[src/rtl/cc_cond_unit.sv]
// cc_cond_unit
// ----------------------------------------------------------------------------
// Execute-stage consumer of the ALU condition code. Holds the architectural
// CC register and evaluates jXX/cmovXX conditions against the stored flags.
// It also registers Cnd, the branch-mispredict flag and valid into the E->M
// pipeline boundary, under stall/bubble control.
//
// Ports:
//   clk          rising-edge clock
//   rst_n        asynchronous active-low reset
//   e_valid      E stage holds a real instruction (0 = bubble)
//   e_set_cc     E instruction is an OPq; load CC from the ALU
//   e_is_jxx     E instruction is a conditional jump
//   e_is_cmov    E instruction is a cmovXX/rrmovq
//   e_ifun       condition selector
//   alu_cc       flags produced by the ALU this cycle
//   m_exc        instruction in M has an exception
//   w_exc        instruction in W has an exception
//   m_stall      hold the E->M register
//   m_bubble     load the E->M register with a bubble
//   cc_q         current architectural CC (ZF=0, SF=1, OF=2, CF=3)
//   e_cnd        combinational condition result for the E instruction
//   m_cnd        registered Cnd, E->M
//   m_mispredict registered: jXX predicted taken but not taken
//   m_valid      registered valid, E->M
// ----------------------------------------------------------------------------
module cc_cond_unit #(
    parameter int              CC_W   = 4,
    parameter int              IFUN_W = 4,
    parameter logic [CC_W-1:0] CC_RST = 4'b0001
) (
    input  logic              clk,
    input  logic              rst_n,
    input  logic              e_valid,
    input  logic              e_set_cc,
    input  logic              e_is_jxx,
    input  logic              e_is_cmov,
    input  logic [IFUN_W-1:0] e_ifun,
    input  logic [CC_W-1:0]   alu_cc,
    input  logic              m_exc,
    input  logic              w_exc,
    input  logic              m_stall,
    input  logic              m_bubble,
    output logic [CC_W-1:0]   cc_q,
    output logic              e_cnd,
    output logic              m_cnd,
    output logic              m_mispredict,
    output logic              m_valid
);

    localparam int ZF_BIT = 0;
    localparam int SF_BIT = 1;
    localparam int OF_BIT = 2;
    localparam int CF_BIT = 3;

    localparam logic [IFUN_W-1:0] C_ALWAYS = IFUN_W'(0);
    localparam logic [IFUN_W-1:0] C_LE     = IFUN_W'(1);
    localparam logic [IFUN_W-1:0] C_L      = IFUN_W'(2);
    localparam logic [IFUN_W-1:0] C_E      = IFUN_W'(3);
    localparam logic [IFUN_W-1:0] C_NE     = IFUN_W'(4);
    localparam logic [IFUN_W-1:0] C_GE     = IFUN_W'(5);
    localparam logic [IFUN_W-1:0] C_G      = IFUN_W'(6);
    localparam logic [IFUN_W-1:0] C_B      = IFUN_W'(7);
    localparam logic [IFUN_W-1:0] C_AE     = IFUN_W'(8);
    localparam logic [IFUN_W-1:0] C_A      = IFUN_W'(9);
    localparam logic [IFUN_W-1:0] C_BE     = IFUN_W'(10);

    logic zf;
    logic sf;
    logic of;
    logic cf;
    logic sxo;
    logic cond_raw;
    logic cc_load;
    logic mispredict_d;

    assign zf  = cc_q[ZF_BIT];
    assign sf  = cc_q[SF_BIT];
    assign of  = cc_q[OF_BIT];
    assign cf  = cc_q[CF_BIT];
    assign sxo = sf ^ of;

    // Decode the selected condition against the stored flags only. The ALU
    // flags of the current cycle are deliberately not looked at: an OPq
    // followed by a jXX sees the OPq result one cycle later through cc_q,
    // so no forwarding path is needed. Unused selectors evaluate false.
    always_comb begin
        cond_raw = 1'b0;
        case (e_ifun)
            C_ALWAYS: cond_raw = 1'b1;
            C_LE:     cond_raw = sxo | zf;
            C_L:      cond_raw = sxo;
            C_E:      cond_raw = zf;
            C_NE:     cond_raw = ~zf;
            C_GE:     cond_raw = ~sxo;
            C_G:      cond_raw = ~sxo & ~zf;
            C_B:      cond_raw = cf;
            C_AE:     cond_raw = ~cf;
            C_A:      cond_raw = ~cf & ~zf;
            C_BE:     cond_raw = cf | zf;
            default:  cond_raw = 1'b0;
        endcase
    end

    // Cnd is only meaningful for a real jXX or cmov. When both type bits are
    // set the instruction is treated as a jXX, which only matters for the
    // mispredict flag since the condition itself is shared.
    assign e_cnd        = e_valid & (e_is_jxx | e_is_cmov) & cond_raw;
    assign mispredict_d = e_valid & e_is_jxx & ~e_cnd;

    // An exception further down the pipe means the E instruction is younger
    // and must not change architectural state. A stall also blocks the load
    // so the same OPq is not half-committed. A bubble into M does not block
    // it: the E instruction still executes.
    assign cc_load = e_valid & e_set_cc & ~m_exc & ~w_exc & ~m_stall;

    // Architectural condition-code register.
    always_ff @(posedge clk or negedge rst_n) begin
        if (!rst_n) begin
            cc_q <= CC_RST;
        end else if (cc_load) begin
            cc_q <= alu_cc;
        end
    end

    // E->M pipeline register. Stall has priority over bubble so that a stall
    // and a bubble requested together keep the current contents.
    always_ff @(posedge clk or negedge rst_n) begin
        if (!rst_n) begin
            m_valid      <= 1'b0;
            m_cnd        <= 1'b0;
            m_mispredict <= 1'b0;
        end else if (m_stall) begin
            m_valid      <= m_valid;
            m_cnd        <= m_cnd;
            m_mispredict <= m_mispredict;
        end else if (m_bubble) begin
            m_valid      <= 1'b0;
            m_cnd        <= 1'b0;
            m_mispredict <= 1'b0;
        end else begin
            m_valid      <= e_valid;
            m_cnd        <= e_cnd;
            m_mispredict <= mispredict_d;
        end
    end

endmodule

[config.mk]
export PLATFORM = ihp-sg13g2
export DESIGN_NAME = cc_cond_unit
export DESIGN_NICKNAME = d
export VERILOG_FILES = /design/src/rtl/cc_cond_unit.sv
export SDC_FILE = /design/constraint.sdc
export NUM_CORES = 1
export LEC_CHECK = 0
export BUFFER_PORTS_ARGS = -buffer_cell sg13g2_buf_2
export CAP_MARGIN = 10
export CORE_AREA = 22 22 85 88
export CTS_BUF_LIST = sg13g2_buf_8
export DETAILED_ROUTE_END_ITERATION = 8
export DIE_AREA = 0 0 107 110
export PLACE_DENSITY = 0.46
export RECOVER_POWER = 25
export SLEW_MARGIN = 20
export SYNTH_ARGS = -nofsm -noshare
export SYNTH_HDL_FRONTEND = slang
export SYNTH_SLANG_ARGS = --single-unit
[constraint.sdc]
create_clock -name clk -period 1.15 [get_ports clk]
set_input_delay 0.23 -clock clk [delete_from_list [all_inputs] [get_ports clk]]
set_output_delay 0.23 -clock clk [all_outputs]
set_load 0.01 [all_outputs]
==> flow_metrics.env, run 1 <==
export IMPL_status="completed"
export IMPL_drt_wl_total_um=1800
export IMPL_core_area_mm2=0.00404
export IMPL_fin_cells=79
export IMPL_total_leakage_power_uw=0.188
export IMPL_ys_flop_type="dfrbpq_1"
export IMPL_grt_pass1_vias=447
export IMPL_fmax_ghz=0.903
export IMPL_timing_hold_ws_ns=0.250
export IMPL_final_area_mm2=0.00109
export IMPL_ir_drop_uv=6360
export IMPL_crit_start="cc_q[3]"
export IMPL_place_congestion=0.518
export IMPL_overflow=0
export IMPL_antennaDiodeCount=0
export IMPL_synthCells=47
export IMPL_final_layout_size_suffix_gt1_share_pct=40.5
export IMPL_ctsHoldBuffers=0
export IMPL_r2r_end="m_mispredict"
export IMPL_cts_htree_levels=1
export IMPL_syn_area_per_cell_um2=16.1
export IMPL_cts_tree="done"
export IMPL_initial_utilization_pct=18.7
export IMPL_die_w_um=107
export IMPL_reg2reg_from="cc_q[0]"
export IMPL_path_clk_slew_ns=0.02
export IMPL_ys_ff_latch=7
export IMPL_nWellTaps=0
export IMPL_cp_common_cell="o21ai_1"
export IMPL_rsz0062_at_grt="yes"
export IMPL_hp_class="primary input to flop"
export IMPL_synth_top_area_share_pct=45.3
export IMPL_postRouteAntennaNets=0
export IMPL_vias=395
export IMPL_reg2reg_depth=5
export IMPL_grt_max_degree=8
export IMPL_nets=98
export IMPL_clockBufferDepth=2
export IMPL_antenna_found_initial=0
export IMPL_r2r_slack_ns=0.23
export IMPL_worst_pin_slew_ns=0.197
export IMPL_crit_fanout=6
export IMPL_fin_crit_sh_pct=96.3
export IMPL_area_growth_pct=44.1
export IMPL_post_drt_wl_per_cell_um=22.8
export IMPL_grt_usage_pct=2.27
export IMPL_dpl_cell_area_um2=991
export IMPL_routed_via_density=5.00
export IMPL_critical_path_class="flop to primary output"
export IMPL_clock_latency_ns=0.12
export IMPL_maxCapViolations=0
export IMPL_drv_fanout=0
export IMPL_finalSetupViolCount=0
export IMPL_yosysWarningCount=1
export IMPL_hold_viol=0
export IMPL_syn_area_um2=757
export IMPL_arrival_ns=0.88
export IMPL_yosysTopAreaCell="dfrbpq_1"
export IMPL_rows=17
export IMPL_remaining_drc_errors=0
export IMPL_maxSlewHeadroom_pct=92.1
export IMPL_worstPathRequired_ns=0.92
export IMPL_skew_ns=0.000575
export IMPL_clock_sinks=7
export IMPL_cp_end_kind="primary output"
export IMPL_power_density_mw_per_mm2=756
export IMPL_path_cells="nand2b_1 > a21oi_1 > o21ai_1 > o21ai_1 > nor3_2 > buf_2"
export IMPL_synth_distinct_cells=16
export IMPL_cts_root_buffer="buf_8"
export IMPL_synth_area_leaders="dfrbpq_1 (45%), o21ai_1 (8.4%), mux2_1 (7.2%), a21o_1 (6.7%), nand2_1 (4.8%)"
export IMPL_syn_num_nets=65
export IMPL_port_buffers=25
export IMPL_synthTopCellsByCount="dfrbpq_1 (7), o21ai_1 (7), nand2_1 (5)"
export IMPL_cts_made_buffers=3
export IMPL_grt_first_pass_wirelength_um=2730
export IMPL_drtPass1Iterations=4
export IMPL_fp_dieH_um=110
export IMPL_ioPinCount=26
export IMPL_start_kind="flop"
export IMPL_critical_path_max_stage_delay_ns=0.23
export IMPL_crit_end="e_cnd"
export IMPL_drv_slew=0
export IMPL_drt_iter0_drc=42
export IMPL_dieArea_mm2=0.0118
export IMPL_critPathSlowestCell="dfrbpq_1"
export IMPL_ys_seq_area_share_pct=45.3
export IMPL_final_min_clock_period_ns=1.11
export IMPL_place_inst=73
## state kept, by name, indices dropped and copies added, names as in the netlist
register	count
cc_q	4
m_mispredict	1
m_valid	1
m_cnd	1
## routing by layer
metal   part of all wire, %  vias up  GRT usage, %  wire [µm]
Metal5                    0        -             0          0
Metal4                  1.0        0             0         18
Metal3                   47        6          3.79        841
Metal2                   52      156          5.47        942
Metal1                    -      233             -          -
## critical path, delay by kind of cell (launching register included)
kind / cells / cell delay, ns
buffers and inverters: 1 / 0.10
AO/OA/AOI/OAI: 3 / 0.26
flip-flops: 1 / 0.23
AND/OR/NAND/NOR: 2 / 0.18
## kinds of logic (layout without fill, tap and decap cells)
logic type      after synthesis  count (layout)  synth area share, %
buf+inv                       4              36                 2.88
compound gates               14              14                 18.9
xor+xnor                      2               2                 3.84
mux                           3               3                 7.19
flops                         7               7                 45.3
simple gates                 17              17                 21.8
## how the worst min path moves through the flow
| stage | startpoint | endpoint | slack [ns] | cells after the start |
|---|---|---|---|---|
| CTS | alu_cc[0] | cc_q[0] | 0.25 | 2 |
| global route | alu_cc[0] | cc_q[0] | 0.26 | 2 |
| global placement | m_cnd | m_cnd | 0.30 | 2 |
| detailed placement | m_cnd | m_cnd | 0.30 | 2 |
| floorplan | m_cnd | m_cnd | 0.29 | 2 |
| finish | alu_cc[0] | cc_q[0] | 0.25 | 2 |
## power breakdown
group          total (µW)  internal, µW  switching [µW]
Clock                 259           194            65.1
Combinational         159          88.0            70.6
Sequential            406           383            23.7
## per-stage QoR
| stage | power, µW | utilization [%] | setup TNS [ns] | worst slack (ns) |
|---|---|---|---|---|
| 2_1_floorplan | 475 | - | 0 | 0.173 |
| 3_3_place_gp | 554 | 24.5 | 0 | 0.0336 |
| 3_5_place_dp | 554 | 24.5 | 0 | 0.0373 |
| 4_1_cts | 830 | 26.9 | 0 | 0.00391 |
| 5_1_grt | 863 | 27.0 | -0.0619 | -0.0619 |
| 6_report | 824 | 27.0 | 0 | 0.0426 |
## repair_timing
action,4_1_cts,5_1_grt
endpoints found under the setup margin,1,1
setup buffers,2,0
endpoints found under the hold margin,0,0
pin swaps,2,3
resized for setup,1,2
## cell usage in the layout, fill, tap and decap left out, drive strengths merged
master,instances
buf,31
o21ai,7
dfrbpq,7
nand2,6
inv,5
a21o,4
nand2b,3
mux2,3
xnor2,2
a21oi,2
or2,2
and2,2
nor3,2
a22oi,1
and4,1
nor4,1
## final cells by class
cell class	instances	area, µm²
Timing Repair Buffer	28	247
Clock inverter	1	5.44
Sequential cell	7	347
Fill cell	295	2950
Clock buffer	3	70.8
Inverter	4	21.8
Multi-Input combinational cell	36	399
No activity file was read; power rests on OpenSTA's default activity.
==> run 2, diff against run 1 <==
--- a/config.mk
+++ b/config.mk
@@ -17,3 +17,4 @@
 export SYNTH_ARGS = -nofsm -noshare
 export SYNTH_HDL_FRONTEND = slang
 export SYNTH_SLANG_ARGS = --single-unit
+export TNS_END_PERCENT = 10
==> constraint.sdc (replaced) <==
create_clock -name clk -period 1.15 [get_ports clk]
set_input_delay 0.115 -clock clk [delete_from_list [all_inputs] [get_ports clk]]
set_output_delay 0.115 -clock clk [all_outputs]
set_load 0.01 [all_outputs]
==> run 2 against run 1 <==
Fmax rose by 9.2%; routed wire length rose by 3.9%; global-route usage barely moved; cell count fell by 1.3%; sequential cell count unchanged; die area unchanged; critical endpoint unchanged; largest cell class unchanged.
==> flow_metrics.env, run 2 (same netlist as run 1, synthesis figures left out) <==
export IMPL_grt_usage_pct=2.24
export IMPL_finalSetupViolCount=0
export IMPL_hp_class="primary input to flop"
export IMPL_fmax_ghz=0.986
export IMPL_clock_sinks=7
export IMPL_drtPass1Iterations=3
export IMPL_die_w_um=107
export IMPL_post_drt_wl_per_cell_um=24.0
export IMPL_power_density_mw_per_mm2=754
export IMPL_rows=17
export IMPL_cp_end_kind="primary output"
export IMPL_cts_root_buffer="buf_8"
export IMPL_critical_path_class="flop to primary output"
export IMPL_timing_hold_ws_ns=0.135
export IMPL_area_growth_pct=42.0
export IMPL_fin_util_pct=26.6
export IMPL_dp_hpwl_um=1650
export IMPL_place_congestion=0.520
export IMPL_routed_via_density=4.97
export IMPL_path_clk_slew_ns=0.02
export IMPL_antenna_found_initial=0
export IMPL_final_layout_size_suffix_gt1_share_pct=38.5
export IMPL_antennaDiodeCount=0
export IMPL_largest_register_ffs=4
export IMPL_maxCapViolations=0
export IMPL_total_leakage_power_uw=0.188
export IMPL_dp_slack_ns=0.212
export IMPL_grt_first_pass_wirelength_um=2700
export IMPL_worst_pin_slew_ns=0.190
export IMPL_skew_ns=0.000438
export IMPL_status="completed"
export IMPL_nWellTaps=0
export IMPL_cts_made_buffers=3
export IMPL_drv_slew=0
export IMPL_layout_common_cells="buf_2 (24), o21ai_1 (7), dfrbpq_1 (6), nand2_1 (5), inv_1 (5)"
export IMPL_grt_max_degree=8
export IMPL_maxSlewHeadroom_pct=92.4
export IMPL_drt_iter0_drc=21
export IMPL_layout_setup_ws_ns=0.136
export IMPL_finalSetupTns_ns=0
export IMPL_start_kind="flop"
export IMPL_grt_pass1_vias=453
export IMPL_postRouteAntennaNets=0
export IMPL_rsz0062_at_grt="no"
export IMPL_layout_commonest_cell="buf_2"
export IMPL_worstPathRequired_ns=1.03
export IMPL_clock_latency_ns=0.12
export IMPL_cts_tree="done"
export IMPL_final_min_clock_period_ns=1.01
export IMPL_overflow=0
export IMPL_crit_fanout=6
export IMPL_initial_utilization_pct=18.7
export IMPL_arrival_ns=0.90
export IMPL_ir_drop_uv=4150
export IMPL_ioPinCount=26
export IMPL_nets=97
export IMPL_final_area_mm2=0.00107
export IMPL_drt_metal2_wl_um=991
export IMPL_port_buffers=25
export IMPL_remaining_drc_errors=0
export IMPL_clockBufferDepth=2
export IMPL_core_area_mm2=0.00404
export IMPL_vias=388
export IMPL_hold_viol=0
export IMPL_drv_fanout=0
export IMPL_dr_wl_metal3_um=879
export IMPL_fp_dieH_um=110
export IMPL_wl_metal4_um=0
export IMPL_cts_htree_levels=1
export IMPL_dieArea_mm2=0.0118
export IMPL_drt_wl_total_um=1870
export IMPL_fin_crit_sh_pct=88.2
export IMPL_largest_register="cc_q"
export IMPL_dpl_cell_area_um2=983
[run 2: final cells by class]
type                            instances  area (µm²)
Fill cell                             299        2970
Sequential cell                         7         345
Multi-Input combinational cell         36         392
Timing Repair Buffer                   27         240
Clock buffer                            3        70.8
Clock inverter                          1        5.44
Inverter                                4        21.8
[run 2: worst max-delay path, cell delays in order (launching register included)]
cell,delay [ns]
dfrbpq_1,0.21
nand2b_1,0.11
and4_1,0.10
a21o_1,0.14
nor3_1,0.11
buf_2,0.11
[run 2: layer usage]
| metal | vias to the layer above | share of wire [%] | GRT usage, % |
|---|---|---|---|
| Metal2 | 156 | 53 | 5.23 |
| Metal5 | - | 0 | 0 |
| Metal4 | 0 | 0 | 0 |
| Metal1 | 232 | - | - |
| Metal3 | 0 | 47 | 3.85 |
[run 2: stage by stage]
step	instances	power (µW)
floorplan	47	475
global placement	72	550
detailed placement	72	552
CTS	76	814
global route	78	850
finish	78	810
[run 2: worst paths after layout]
check | from | to | slack [ns] | cells past startpoint
worst max-delay path | cc_q[0] | e_cnd | 0.14 | 5
worst min-delay path | alu_cc[0] | cc_q[0] | 0.14 | 2
worst max register to register | cc_q[1] | m_mispredict | 0.21 | 7
worst min register to register | m_cnd | m_cnd | 0.29 | 2
max in group asynchronous | rst_n | m_mispredict | 0.81 | 1
min in group asynchronous | rst_n | cc_q[3] | 0.32 | 1
[run 2: timing repair]
action	4_1_cts	5_1_grt
endpoints found under the setup margin	0	1
hold buffers	0	0
setup buffers	0	2
gates resized for setup	0	1
[run 2: where the power goes]
group          internal, µW  switching (µW)
Clock                   194            65.5
Combinational          80.2            66.2
Sequential              381            23.1
Total                   655             155
==> run 3, diff against run 2 <==
--- a/config.mk
+++ b/config.mk
@@ -6,7 +6,6 @@
 export NUM_CORES = 1
 export LEC_CHECK = 0
 export BUFFER_PORTS_ARGS = -buffer_cell sg13g2_buf_2
-export CAP_MARGIN = 10
 export CORE_AREA = 22 22 85 88
 export CTS_BUF_LIST = sg13g2_buf_8
 export DETAILED_ROUTE_END_ITERATION = 8
==> constraint.sdc (replaced) <==
create_clock -name clk -period 1 [get_ports clk]
set_input_delay 0.1 -clock clk [delete_from_list [all_inputs] [get_ports clk]]
set_output_delay 0.1 -clock clk [all_outputs]
set_load 0.01 [all_outputs]
==> run 3 against run 2 <==
Clock power increased by 16%; worst setup slack got worse by 0.098 ns; first-iteration DRC count decreased by 24%; critical endpoint unchanged; count of clock-buffer cells in the layout unchanged; highest routed layer is now Metal4; clock skew about the same; routed wire length decreased by 0.43%; total power increased by 18%; largest cell class unchanged.
==> flow_metrics.env, run 3 (same netlist as run 1, synthesis figures left out) <==
export IMPL_status="completed"
export IMPL_critical_path_class="flop to primary output"
export IMPL_fp_dieH_um=110
export IMPL_grt_first_pass_wirelength_um=2740
export IMPL_drtPass1Iterations=3
export IMPL_rows=17
export IMPL_ir_drop_uv=16800
export IMPL_worstPathRequired_ns=0.90
export IMPL_core_area_mm2=0.00404
export IMPL_hold_viol=0
export IMPL_layout_common_cells="buf_2 (24), o21ai_1 (7), buf_1 (6), nand2_1 (5), inv_1 (5)"
export IMPL_reg2reg_depth=5
export IMPL_r2r_slack_ns=0.11
export IMPL_layout_setup_ws_ns=0.0381
export IMPL_cts_htree_levels=1
export IMPL_antenna_found_initial=0
export IMPL_area_growth_pct=46.3
export IMPL_largest_register_ffs=4
export IMPL_routed_via_density=4.84
export IMPL_dp_slack_ns=0.0669
export IMPL_finalSetupTns_ns=0
export IMPL_layout_commonest_cell="buf_2"
export IMPL_antennaDiodeCount=0
export IMPL_reg2reg_from="cc_q[0]"
export IMPL_largest_register="cc_q"
export IMPL_remaining_drc_errors=0
export IMPL_fin_crit_sh_pct=96.2
export IMPL_postRouteAntennaNets=0
export IMPL_dieArea_mm2=0.0118
export IMPL_port_buffers=25
export IMPL_ioPinCount=26
export IMPL_cts_root_buffer="buf_8"
export IMPL_finalSetupViolCount=0
export IMPL_nWellTaps=0
export IMPL_clock_sinks=7
export IMPL_place_congestion=0.522
export IMPL_maxSlewHeadroom_pct=92.0
export IMPL_timing_hold_ws_ns=0.128
export IMPL_final_min_clock_period_ns=0.962
export IMPL_crit_start="cc_q[2]"
export IMPL_r2r_end="m_mispredict"
export IMPL_overflow=0
export IMPL_final_layout_size_suffix_gt1_share_pct=40.7
export IMPL_grt_usage_pct=2.27
export IMPL_drv_fanout=0
export IMPL_worst_pin_slew_ns=0.200
export IMPL_grt_max_degree=8
export IMPL_rsz0062_at_grt="yes"
export IMPL_grt_pass1_vias=446
export IMPL_clockBufferDepth=2
export IMPL_cts_made_buffers=3
export IMPL_skew_ns=0.000734
export IMPL_drt_iter0_drc=16
export IMPL_die_w_um=107
export IMPL_maxCapViolations=0
export IMPL_nets=100
export IMPL_path_clk_slew_ns=0.02
export IMPL_cp_end_kind="primary output"
export IMPL_power_density_mw_per_mm2=864
export IMPL_clock_latency_ns=0.12
export IMPL_hp_class="primary input to flop"
export IMPL_start_kind="flop"
export IMPL_arrival_ns=0.86
export IMPL_crit_end="e_cnd"
export IMPL_crit_fanout=2
export IMPL_vias=392
export IMPL_fmax_ghz=1.04
export IMPL_post_drt_wl_per_cell_um=23.0
export IMPL_drv_slew=0
export IMPL_drt_wl_total_um=1860
export IMPL_initial_utilization_pct=18.7
export IMPL_cts_tree="done"
export IMPL_total_leakage_power_uw=0.187
export IMPL_nFillCells=292
export IMPL_dp_hpwl_um=1670
==> run 3: cell count changes in the layout (fill, tap and decap cells not counted), sizes merged <==
cell,change
buf,+3
==> run 3: power breakdown <==
| group | total (µW) | switching (µW) | internal, µW |
|---|---|---|---|
| combinational | 194 | 89.7 | 104 |
| sequential | 462 | 19.8 | 442 |
| clock | 301 | 77.9 | 223 |
==> run 3: metrics by stage <==
step / cells / utilization (%) / power (µW) / area, µm²
6_report: 81 / 27.4 / 957 / 1110
2_1_floorplan: 47 / - / 547 / 757
5_1_grt: 81 / 27.4 / 996 / 1110
3_3_place_gp: 73 / 24.5 / 637 / 991
4_1_cts: 78 / 26.7 / 950 / 1080
3_5_place_dp: 73 / 24.5 / 639 / 991
==> run 3: worst min path at each step <==
| stage | startpoint | endpoint | slack [ns] | cells after the start |
|---|---|---|---|---|
| after floorplan | alu_cc[0] | cc_q[0] | 0.18 | 1 |
| after global placement | alu_cc[0] | cc_q[0] | 0.24 | 2 |
| after detailed placement | alu_cc[0] | cc_q[0] | 0.26 | 2 |
| after CTS | alu_cc[0] | cc_q[0] | 0.13 | 2 |
| after global routing | alu_cc[0] | cc_q[0] | 0.14 | 2 |
| final | alu_cc[0] | cc_q[0] | 0.13 | 2 |
==> run 3: final cells by class <==
cell class	instances	area, µm²	area share, %
clock buffer	3	70.8	6.39
clock inverter	1	5.44	0.492
inverter	4	21.8	1.97
multi-input combinational	36	399	36.1
sequential	7	348	31.5
timing repair buffer	30	261	23.6
==> run 3: critical path, stage by stage (launching register included) <==
cell      delay, ns
dfrbpq_2       0.18
xnor2_1        0.10
o21ai_1        0.08
o21ai_1        0.09
o21ai_1        0.10
nor3_2         0.09
buf_2          0.10
==> run 3: timing repair <==
item / 4_1_cts / 5_1_grt
pin swaps: 3 / 4
gates resized for setup: 3 / 1
hold endpoints to repair: 0 / 0
setup buffers: 1 / 3
hold buffers: 0 / 0
endpoints found under the setup margin: 1 / 1
==> run 3: per-layer routing <==
| layer | GRT usage (%) | up-vias | wire length (µm) |
|---|---|---|---|
| Metal1 | - | 238 | - |
| Metal2 | 5.31 | 152 | 1000 |
| Metal3 | 3.92 | 2 | 856 |
| Metal4 | 0 | 0 | 5 |
| Metal5 | 0 | - | 0 |
